$ cat config.mk
export PLATFORM = asap7
export DESIGN_NAME = tt_um_sujith_alu4_bist
export DESIGN_NICKNAME = d
export VERILOG_FILES = /design/src/rtl/tt_alu4_pkg.sv /design/src/rtl/alu4_golden.sv /design/src/rtl/tt_um_sujith_alu4_bist.sv
export SDC_FILE = /design/constraint.sdc
export NUM_CORES = 1
export LEC_CHECK = 0
export BUFFER_PORTS_ARGS = -buffer_cell BUFx2_ASAP7_75t_R
export CAP_MARGIN = 20
export CORE_MARGIN = 1.2
export CORE_UTILIZATION = 52
export CORNER = TC
export DETAILED_ROUTE_END_ITERATION = 10
export PLACE_DENSITY = 0.78
export RECOVER_POWER = 25
export SYNTH_ARGS = -nofsm -noshare
export SYNTH_HDL_FRONTEND = slang
export SYNTH_HIERARCHICAL = 1
export SYNTH_MINIMUM_KEEP_SIZE = 0
export SYNTH_SLANG_ARGS = --single-unit
$ cat constraint.sdc
# times in ps, capacitances in fF
create_clock -name clk -period 630 [get_ports clk]
set_clock_uncertainty 10 [all_clocks]
set_input_delay 189 -clock clk [delete_from_list [all_inputs] [get_ports clk]]
set_output_delay 189 -clock clk [all_outputs]
set_load 0.5 [all_outputs]
$ cat src/rtl/tt_alu4_pkg.sv
// Shared definitions for the 4-bit ALU built-in self-test block.
//   state_t            : BIST sequencer states
//   OP_ADD..OP_PASS    : opcodes driven onto uio_out[2:0]
//   LAST_VECTOR        : final {opcode,A,B} index of a run (opcode 7 is never issued)
//   UIO_*_BIT          : bit positions on the uio bus
//   UIO_OE_VALUE       : fixed output-enable pattern (bit 3 is the start input)
package tt_alu4_pkg;

  typedef enum logic [2:0] {
    IDLE,
    DRIVE,
    SETTLE,
    CHECK,
    DONE
  } state_t;

  localparam logic [2:0] OP_ADD  = 3'd0;
  localparam logic [2:0] OP_SUB  = 3'd1;
  localparam logic [2:0] OP_AND  = 3'd2;
  localparam logic [2:0] OP_OR   = 3'd3;
  localparam logic [2:0] OP_XOR  = 3'd4;
  localparam logic [2:0] OP_NOT  = 3'd5;
  localparam logic [2:0] OP_PASS = 3'd6;

  localparam logic [10:0] LAST_VECTOR = 11'h6FF;

  localparam int UIO_START_BIT = 3;
  localparam int UIO_BUSY_BIT  = 4;
  localparam int UIO_DONE_BIT  = 5;
  localparam int UIO_PASS_BIT  = 6;
  localparam int UIO_FAIL_BIT  = 7;

  localparam logic [7:0] UIO_OE_VALUE = 8'b1111_0111;

endpackage

$ cat src/rtl/alu4_golden.sv
// Combinational reference model of the external 4-bit ALU.
//   a, b     : 4-bit operands
//   opcode   : operation select (OP_ADD..OP_PASS)
//   expected : {carry, result[3:0]}
module alu4_golden
  import tt_alu4_pkg::*;
(
  input  logic [3:0] a,
  input  logic [3:0] b,
  input  logic [2:0] opcode,
  output logic [4:0] expected
);

  always_comb begin
    expected = 5'd0;
    case (opcode)
      OP_ADD:  expected = {1'b0, a} + {1'b0, b};
      // Borrow lands in bit 4 when a < b.
      OP_SUB:  expected = {1'b0, a} - {1'b0, b};
      OP_AND:  expected = {1'b0, a & b};
      OP_OR:   expected = {1'b0, a | b};
      OP_XOR:  expected = {1'b0, a ^ b};
      OP_NOT:  expected = {1'b1, ~a};
      OP_PASS: expected = {1'b0, b};
      default: expected = 5'd0;
    endcase
  end

endmodule

$ cat src/rtl/tt_um_sujith_alu4_bist.sv
// Exhaustive BIST sequencer for an external 4-bit ALU.
//   clk, rst_n : clock, synchronous active-low reset
//   ena        : 0 freezes all state and forces outputs to 0
//   ui_in      : ALU response, [7:4]=result, [0]=carry
//   uo_out     : stimulus {A,B}, or first failing {A,B} in DONE
//   uio_in     : [3]=start (rising-edge)
//   uio_out    : [2:0]=opcode, [4]=busy, [5]=done, [6]=pass, [7]=fail
//   uio_oe     : constant 8'b1111_0111
//
// state  | meaning
// IDLE   | waiting for start edge, outputs 0
// DRIVE  | present vector {opcode,A,B} for one cycle
// SETTLE | wait SETTLE_CYCLES for the ALU to respond
// CHECK  | compare response, advance index or finish
// DONE   | report pass/fail, wait for a new start edge
module tt_um_sujith_alu4_bist
  import tt_alu4_pkg::*;
#(
  parameter int unsigned SETTLE_CYCLES = 2
) (
  input  logic       clk,
  input  logic       rst_n,
  input  logic       ena,
  input  logic [7:0] ui_in,
  output logic [7:0] uo_out,
  input  logic [7:0] uio_in,
  output logic [7:0] uio_out,
  output logic [7:0] uio_oe
);

  localparam logic [3:0] SETTLE_LOAD = 4'(SETTLE_CYCLES - 1);

  state_t      state, state_nxt;
  logic [10:0] idx, idx_nxt;
  logic [3:0]  settle_cnt, settle_cnt_nxt;
  logic [10:0] cap_vec, cap_vec_nxt;
  logic        fail, fail_nxt;
  logic        start_q;
  logic        start_rise;
  logic        mismatch;
  logic [4:0]  expected;

  logic unused_bits;
  assign unused_bits = &{1'b0, ui_in[3:1], uio_in[7:4], uio_in[2:0]};

  assign uio_oe     = UIO_OE_VALUE;
  assign start_rise = uio_in[UIO_START_BIT] & ~start_q;

  alu4_golden u_golden (
    .a        (idx[7:4]),
    .b        (idx[3:0]),
    .opcode   (idx[10:8]),
    .expected (expected)
  );

  assign mismatch = ({ui_in[0], ui_in[7:4]} != expected);

  always_ff @(posedge clk) begin
    if (!rst_n) begin
      state      <= IDLE;
      idx        <= 11'd0;
      settle_cnt <= 4'd0;
      cap_vec    <= 11'd0;
      fail       <= 1'b0;
      start_q    <= 1'b0;
    end else begin
      state      <= state_nxt;
      idx        <= idx_nxt;
      settle_cnt <= settle_cnt_nxt;
      cap_vec    <= cap_vec_nxt;
      fail       <= fail_nxt;
      if (ena) start_q <= uio_in[UIO_START_BIT];
    end
  end

  always_comb begin
    state_nxt      = state;
    idx_nxt        = idx;
    settle_cnt_nxt = settle_cnt;
    cap_vec_nxt    = cap_vec;
    fail_nxt       = fail;
    uo_out         = 8'd0;
    uio_out        = 8'd0;

    if (ena) begin
      case (state)
        IDLE, DONE: begin
          if (start_rise) begin
            idx_nxt     = 11'd0;
            fail_nxt    = 1'b0;
            cap_vec_nxt = 11'd0;
            state_nxt   = DRIVE;
          end
        end
        DRIVE: begin
          settle_cnt_nxt = SETTLE_LOAD;
          state_nxt      = SETTLE;
        end
        SETTLE: begin
          if (settle_cnt == 4'd0) state_nxt = CHECK;
          else                    settle_cnt_nxt = settle_cnt - 4'd1;
        end
        CHECK: begin
          // Only the first mismatch of a run is captured.
          if (mismatch && !fail) begin
            fail_nxt    = 1'b1;
            cap_vec_nxt = idx;
          end
          if (idx == LAST_VECTOR) begin
            state_nxt = DONE;
          end else begin
            idx_nxt   = idx + 11'd1;
            state_nxt = DRIVE;
          end
        end
        default: state_nxt = IDLE;
      endcase

      case (state)
        DRIVE, SETTLE, CHECK: begin
          uo_out                = idx[7:0];
          uio_out[2:0]          = idx[10:8];
          uio_out[UIO_BUSY_BIT] = 1'b1;
          uio_out[UIO_FAIL_BIT] = fail;
        end
        DONE: begin
          uio_out[UIO_DONE_BIT] = 1'b1;
          uio_out[UIO_PASS_BIT] = ~fail;
          uio_out[UIO_FAIL_BIT] = fail;
          if (fail) begin
            uo_out       = cap_vec[7:0];
            uio_out[2:0] = cap_vec[10:8];
          end
        end
        default: ;
      endcase
    end
  end

endmodule

==> metrics.cfg, run 1 <==
[floorplanning]
core_area_um2=67.8
start_util_pct=54.3
die_h_um=10.8
rows=30
ios=43
die_area_um2=117
die_w_um=10.8

[synth]
yosysSeqAreaShare_pct=24.5
netlist_instances=311
syn_avg_cell_area_um2=0.118
netlist_area_um2=36.8
synth_compound_area_share_pct=29.6
synth_top_area_share_pct=24.5
synthAdderAreaFrac_pct=1.46
synth_comb_area_leader=compound AO/OA/AOI/OAI gates
synth_area_leaders=DFFHQNx1 25%, OA21x2 5.3%, AO21x1 5.2%, BUFx2 4.9%, OAI22x1 4.8%
synth.distinct_cells=43
ys_ff_latch=31
async_reset_ff_share_pct=0
synth_largest_area_cell=DFFHQNx1
synth-xor-area-share_pct=3.92
synth_common_cells=31 x DFFHQNx1, 30 x INVx1, 25 x BUFx2, 22 x AO21x1, 19 x OA21x2
synth_top_flop_cell=DFFHQNx1
synth-simple-area-share_pct=29.2
ys.warnings.count=33
yosys.cell_count.top_type=DFFHQNx1

[run_status]
status=finished clean

[global_routing]
grt_max_degree=39
grt.total_usage_pct=7.80
grt_pass1_vias=2571
grt.overflow.total=0
grt_pass1_wl_um=1190

[clocking]
cts_tree=done
post-cts-setup-buffer-count=0
cts-root-buf=BUFx2
clock-sinks=31
post_cts_resized=0
numCtsBuffers=5
cts_buffer_depth=2
h-tree-depth=2
hold_buffers=0
clk_latency_ps=52
clk_pin_slew_worst_paths_ps=32

[cells_and_area]
num-nets-final=350
fillers=373
layout-drive-gt1-share_pct=36.7
area_delta_synth_final_pct=8.31
instances_no_fill=390
diodes=0

[drt]
wl_per_cell_um=1.85
first_pass_iters=4
wirelength_um=721
num_vias=2893
drtIter0Drc=92
vias_per_cell=7.42
drtAntennaViolNets=0
drc=0

[sta]
post-route-period-util_pct=95.6
worstMarginPinSlew_ps=167
tns_ps=0
hold-worst-slack_ps=50.6
rsz0062_at_grt=no
max_freq_ghz=1.66
drv_slew=0
finalSetupViolations=0
slew_headroom_pct=47.7
finalCriticalPeriod_ps=602
hold_viol_final=0

[critical_path]
path_class=reg -> reg
arrival_ps=638
critPathRequiredTime_ps=666
crit_path_end_kind=flip-flop
crit_path_start_kind=flip-flop
crit_fanout=12

[power]
p_sw_uw=35.4
clkPwrFrac_pct=32.2
power_uw=123
vdd_drop_max_uv=766
seqPwrFrac_pct=50.5
p_leak_uw=0.0392
switching_share_pct=28.9
power_frac_comb_pct=17.3
p_per_area_mw_per_mm2=3070
p_int_uw=87.1

[placed_design]
place.gp.congestion=0.556
dp_cells=382
port_buffers=23
hpwl_um=535

[run]
maxCapViolations=0

[worst_hold_path]
min_path_type=reg -> reg

critical path, stage by stage (launching register included):
cell and delay [ps]:
DFFHQNx1 72, INVx1 48, XOR2x2 40, FAx1 51, FAx1 36, XOR2x2 43
XNOR2x2 35, XNOR2x2 25, AO221x1 34, XOR2x2 27, OR5x1 48, AND2x2 36
OAI21x1 52, AOI211x1 34
final cells by class:
class                           count  area (um2)  share of cell area (%)
Tap cell                           60        1.75                    4.39
Sequential cell                    31        9.04                    22.7
Clock inverter                      1      0.0729                   0.183
Inverter                           34        1.60                    4.02
Multi-Input combinational cell    213        23.6                    59.2
Clock buffer                        7       0.685                    1.72
Timing Repair Buffer               35        2.73                    6.83
Tie cell                            9       0.394                   0.987
per-stage QoR:
step	setup slack (ps)	cell area, um2	util [%]
after floorplan	3.72	37.1	-
after global placement	30.9	39.1	57.7
after detailed placement	26.7	39.1	57.7
after CTS	27.5	39.9	58.9
after global routing	2.56	39.9	58.8
final	28.0	39.9	58.8
final timing paths:
path / startpoint / slack, ps / depth (start not counted) / end
max: idx[1]$_SDFFE_PN0P_ / 28 / 13 / cap_vec[9]$_SDFFE_PN0P_
min: cap_vec[9]$_SDFFE_PN0P_ / 51 / 1 / cap_vec[9]$_SDFFE_PN0P_
max reg2reg: idx[1]$_SDFFE_PN0P_ / 28 / 13 / cap_vec[9]$_SDFFE_PN0P_
min reg2reg: cap_vec[9]$_SDFFE_PN0P_ / 51 / 1 / cap_vec[9]$_SDFFE_PN0P_
kinds of logic after synthesis:
| kind of cell | count (synthesis) |
|---|---|
| AND/OR/NAND/NOR | 108 |
| AO/OA/AOI/OAI | 93 |
| buffers and inverters | 65 |
| flip-flops | 31 |
| XOR/XNOR | 9 |
| adder cells (fa/ha/maj) | 3 |
| other | 2 |
power groups by stage:
stage          Clock [uW]  Sequential, uW  Combinational [uW]
5_1_grt              41.1            62.0                22.2
6_report             39.4            61.9                21.2
2_1_floorplan           0            63.0                22.2
3_5_place_dp            0            64.5                21.0
3_3_place_gp            0            64.5                20.8
4_1_cts              39.6            61.9                21.0
flip-flops by register name, summed over array words and instances, names as in the netlist:
register and cells:
start_q 1, settle_cnt 4, state 3, cap_vec 11, fail 1, idx 11
per-layer routing:
| metal | up-vias | GRT usage, % | wire (um) |
|---|---|---|---|
| M7 | - | 0 | 0 |
| M6 | 0 | 0 | 0 |
| M5 | 0 | 1.69 | 14 |
| M4 | 14 | 2.59 | 96 |
| M3 | 199 | 14.7 | 332 |
| M2 | 1541 | 18.9 | 278 |
| M1 | 1139 | - | - |
cell usage in the layout, fill, tap and decap left out, types with 2 or more instances in the layout:
cell	instances
AND3x1	11
NAND3x1	2
BUFx2	28
XNOR2x2	2
OA31x2	2
OAI21x1	2
NOR2x1	16
NOR2x2	2
OR4x1	4
AO22x1	4
AO21x1	22
OR3x1	18
TIELOx1	2
OR5x1	2
NOR3x1	3
AO221x1	3
OR2x2	4
AO32x2	7
BUFx3	12
DFFHQNx1	31
AOI211x1	3
OA211x2	10
OAI22x1	12
TIEHIx1	7
AND2x2	16
AOI21x1	7
FAx1	2
INVx2	3
NAND2x1	8
INVx1	30
AND5x1	10
OA21x2	19
AO32x1	2
XOR2x2	7
AND4x1	8
Note: power is estimated with default switching activity, not from simulation.
==> run 2, diff against run 1 <==
--- a/config.mk
+++ b/config.mk
@@ -10,6 +10,7 @@
 export CORE_MARGIN = 1.2
-export CORE_UTILIZATION = 52
+export CORE_UTILIZATION = 54
 export CORNER = TC
+export CTS_BUF_LIST = BUFx8_ASAP7_75t_R
 export DETAILED_ROUTE_END_ITERATION = 10
-export PLACE_DENSITY = 0.78
+export PLACE_DENSITY = 0.8
 export RECOVER_POWER = 25
==> constraint.sdc (replaced) <==
# times in ps, capacitances in fF
create_clock -name clk -period 630 [get_ports clk]
set_clock_uncertainty 10 [all_clocks]
set_input_delay 0 -clock clk [delete_from_list [all_inputs] [get_ports clk]]
set_output_delay 0 -clock clk [all_outputs]
set_load 0.5 [all_outputs]
==> run 2 against run 1 <==
Clock-buffer cell count fell by 1; cell count unchanged; largest power group unchanged; die area fell by 2.9%; via count is 2.6% lower; critical path type unchanged; design area rose by 0.66%; sequential cell count is the same; register-to-register slack better by 4 ps.
==> metrics.cfg, run 2 (synthesized netlist as in run 1, its figures left out) <==
[floorplanning]
die_w_um=10.7
die_area_um2=114
die_h_um=10.7
rows=30
start_util_pct=55.4
core_area_um2=66.5
ios=43

[clocking]
clk_pin_slew_worst_paths_ps=14
cts_tree=done
numCtsBuffers=5
cts_buffer_depth=2
clock-sinks=31
h-tree-depth=2
clk_latency_ps=47
cts-root-buf=BUFx8
post_cts_resized=0

[worst_hold_path]
hold_depth=2
hp-start=rst_n
hold-path-endpoint=idx[1]$_SDFFE_PN0P_
min_path_type=in -> reg

[power]
p_leak_uw=0.0397
power_uw=140
vdd_drop_max_uv=1210
p_per_area_mw_per_mm2=3480

[sta]
post-route-period-util_pct=94.9
tns_ps=0
hold_viol_final=0
max_freq_ghz=1.67
worstMarginPinSlew_ps=181
slew_headroom_pct=43.3
rsz0062_at_grt=no
hold-worst-slack_ps=6.29
drv_slew=0
finalCriticalPeriod_ps=598
finalSetupViolations=0

[critical_path]
crit_path_end_kind=flip-flop
arrival_ps=624
crit_fanout=12
ff2ff_setup_slack_ps=32
startpoint=idx[9]$_SDFFE_PN0P_
reg2reg_to=cap_vec[0]$_SDFFE_PN0P_
crit_path_start_kind=flip-flop
path_class=reg -> reg
critPathRequiredTime_ps=656
reg2reg_from=idx[9]$_SDFFE_PN0P_
reg2regPathDepth=17

[cells_and_area]
layout-drive-gt1-share_pct=36.1
num-nets-final=350
largestRegisters=cap_vec (11), idx (11), settle_cnt (4)
final_cell_mix=31 x INVx1, 31 x DFFHQNx1, 25 x BUFx2
diodes=0
area_delta_synth_final_pct=9.03

[drt]
m4_length_um=67
drtIter0Drc=72
wl_m2_um=277
drtAntennaViolNets=0
wl_per_cell_um=1.83
num_vias=2818
route.m3.wl_um=353
wirelength_um=712
drc=0
vias_per_cell=7.23
first_pass_iters=4

[placed_design]
port_buffers=23
hpwl_um=531
place.gp.congestion=0.580

[global_routing]
grt_max_degree=39
grt.total_usage_pct=7.74
grt.overflow.total=0
grt_pass1_wl_um=1170
grt_pass1_vias=2568

[run_status]
status=finished clean

[run]
maxCapViolations=0

==> run 2: power breakdown <==
group | leakage, uW | internal, uW | switching [uW] | total (uW)
logic | 0.0313 | 9.45 | 12.1 | 21.6
registers | 0.00681 | 60.5 | 2.11 | 62.7
clock network | 0.00156 | 33.2 | 22.1 | 55.3
total | 0.0397 | 103 | 36.3 | 140
==> run 2: layer usage <==
layer	GRT usage, %	vias up	share of wire [%]
M1	-	1139	-
M3	16.1	149	50
M5	1.38	0	2.0
M2	18.0	1509	39
M7	0	-	0
M4	1.83	21	9.4
M6	0	0	0
==> run 2: repair_timing <==
item | 4_1_cts | 5_1_grt
setup endpoints to repair | 0 | 11
endpoints found under the hold margin | 1 | 0
setup buffers | 0 | 1
hold buffers | 2 | 0
==> run 2: how the worst max path moves through the flow <==
stage | to | slack (ps)
CTS | cap_vec[10]$_SDFFE_PN0P_ | 13
global placement | cap_vec[8]$_SDFFE_PN0P_ | 18
detailed placement | cap_vec[3]$_SDFFE_PN0P_ | 14
finish | cap_vec[0]$_SDFFE_PN0P_ | 32
global route | cap_vec[2]$_SDFFE_PN0P_ | 8
floorplan | cap_vec[9]$_SDFFE_PN0P_ | 4
==> run 2: critical path, stage by stage, from the launching register on <==
cell,delay [ps]
DFFHQNx1,53
INVx1,16
INVx1,14
NAND2x1,30
OA21x2,31
XOR2x2,29
FAx1,49
FAx1,36
XOR2x2,43
XNOR2x2,35
XNOR2x2,26
AO221x1,33
XOR2x2,27
OR5x1,49
AND2x2,37
OAI21x1,22
BUFx6f,26
AO21x1,20
==> run 2: metrics by stage <==
step / setup WS (ps) / utilization (%) / instance area, um2 / cells
5_1_grt: 8.27 / 60.4 / 40.2 / 390
3_5_place_dp: 13.6 / 58.5 / 38.9 / 379
3_3_place_gp: 17.9 / 58.5 / 38.9 / 379
6_report: 31.9 / 60.4 / 40.2 / 390
2_1_floorplan: 3.72 / - / 37.1 / 318
4_1_cts: 12.5 / 60.5 / 40.2 / 389
==> run 2: area by class of cell <==
| type | count | area (um2) |
|---|---|---|
| tie cells | 9 | 0.394 |
| well taps | 60 | 1.75 |
| repair buffers | 35 | 2.76 |
| fillers | 362 | 26.3 |
| clock inverters | 2 | 0.131 |
| flip-flops and latches | 31 | 9.04 |
| inverters | 34 | 1.59 |
| clock buffers | 6 | 1.05 |
| multi-input cells | 213 | 23.4 |
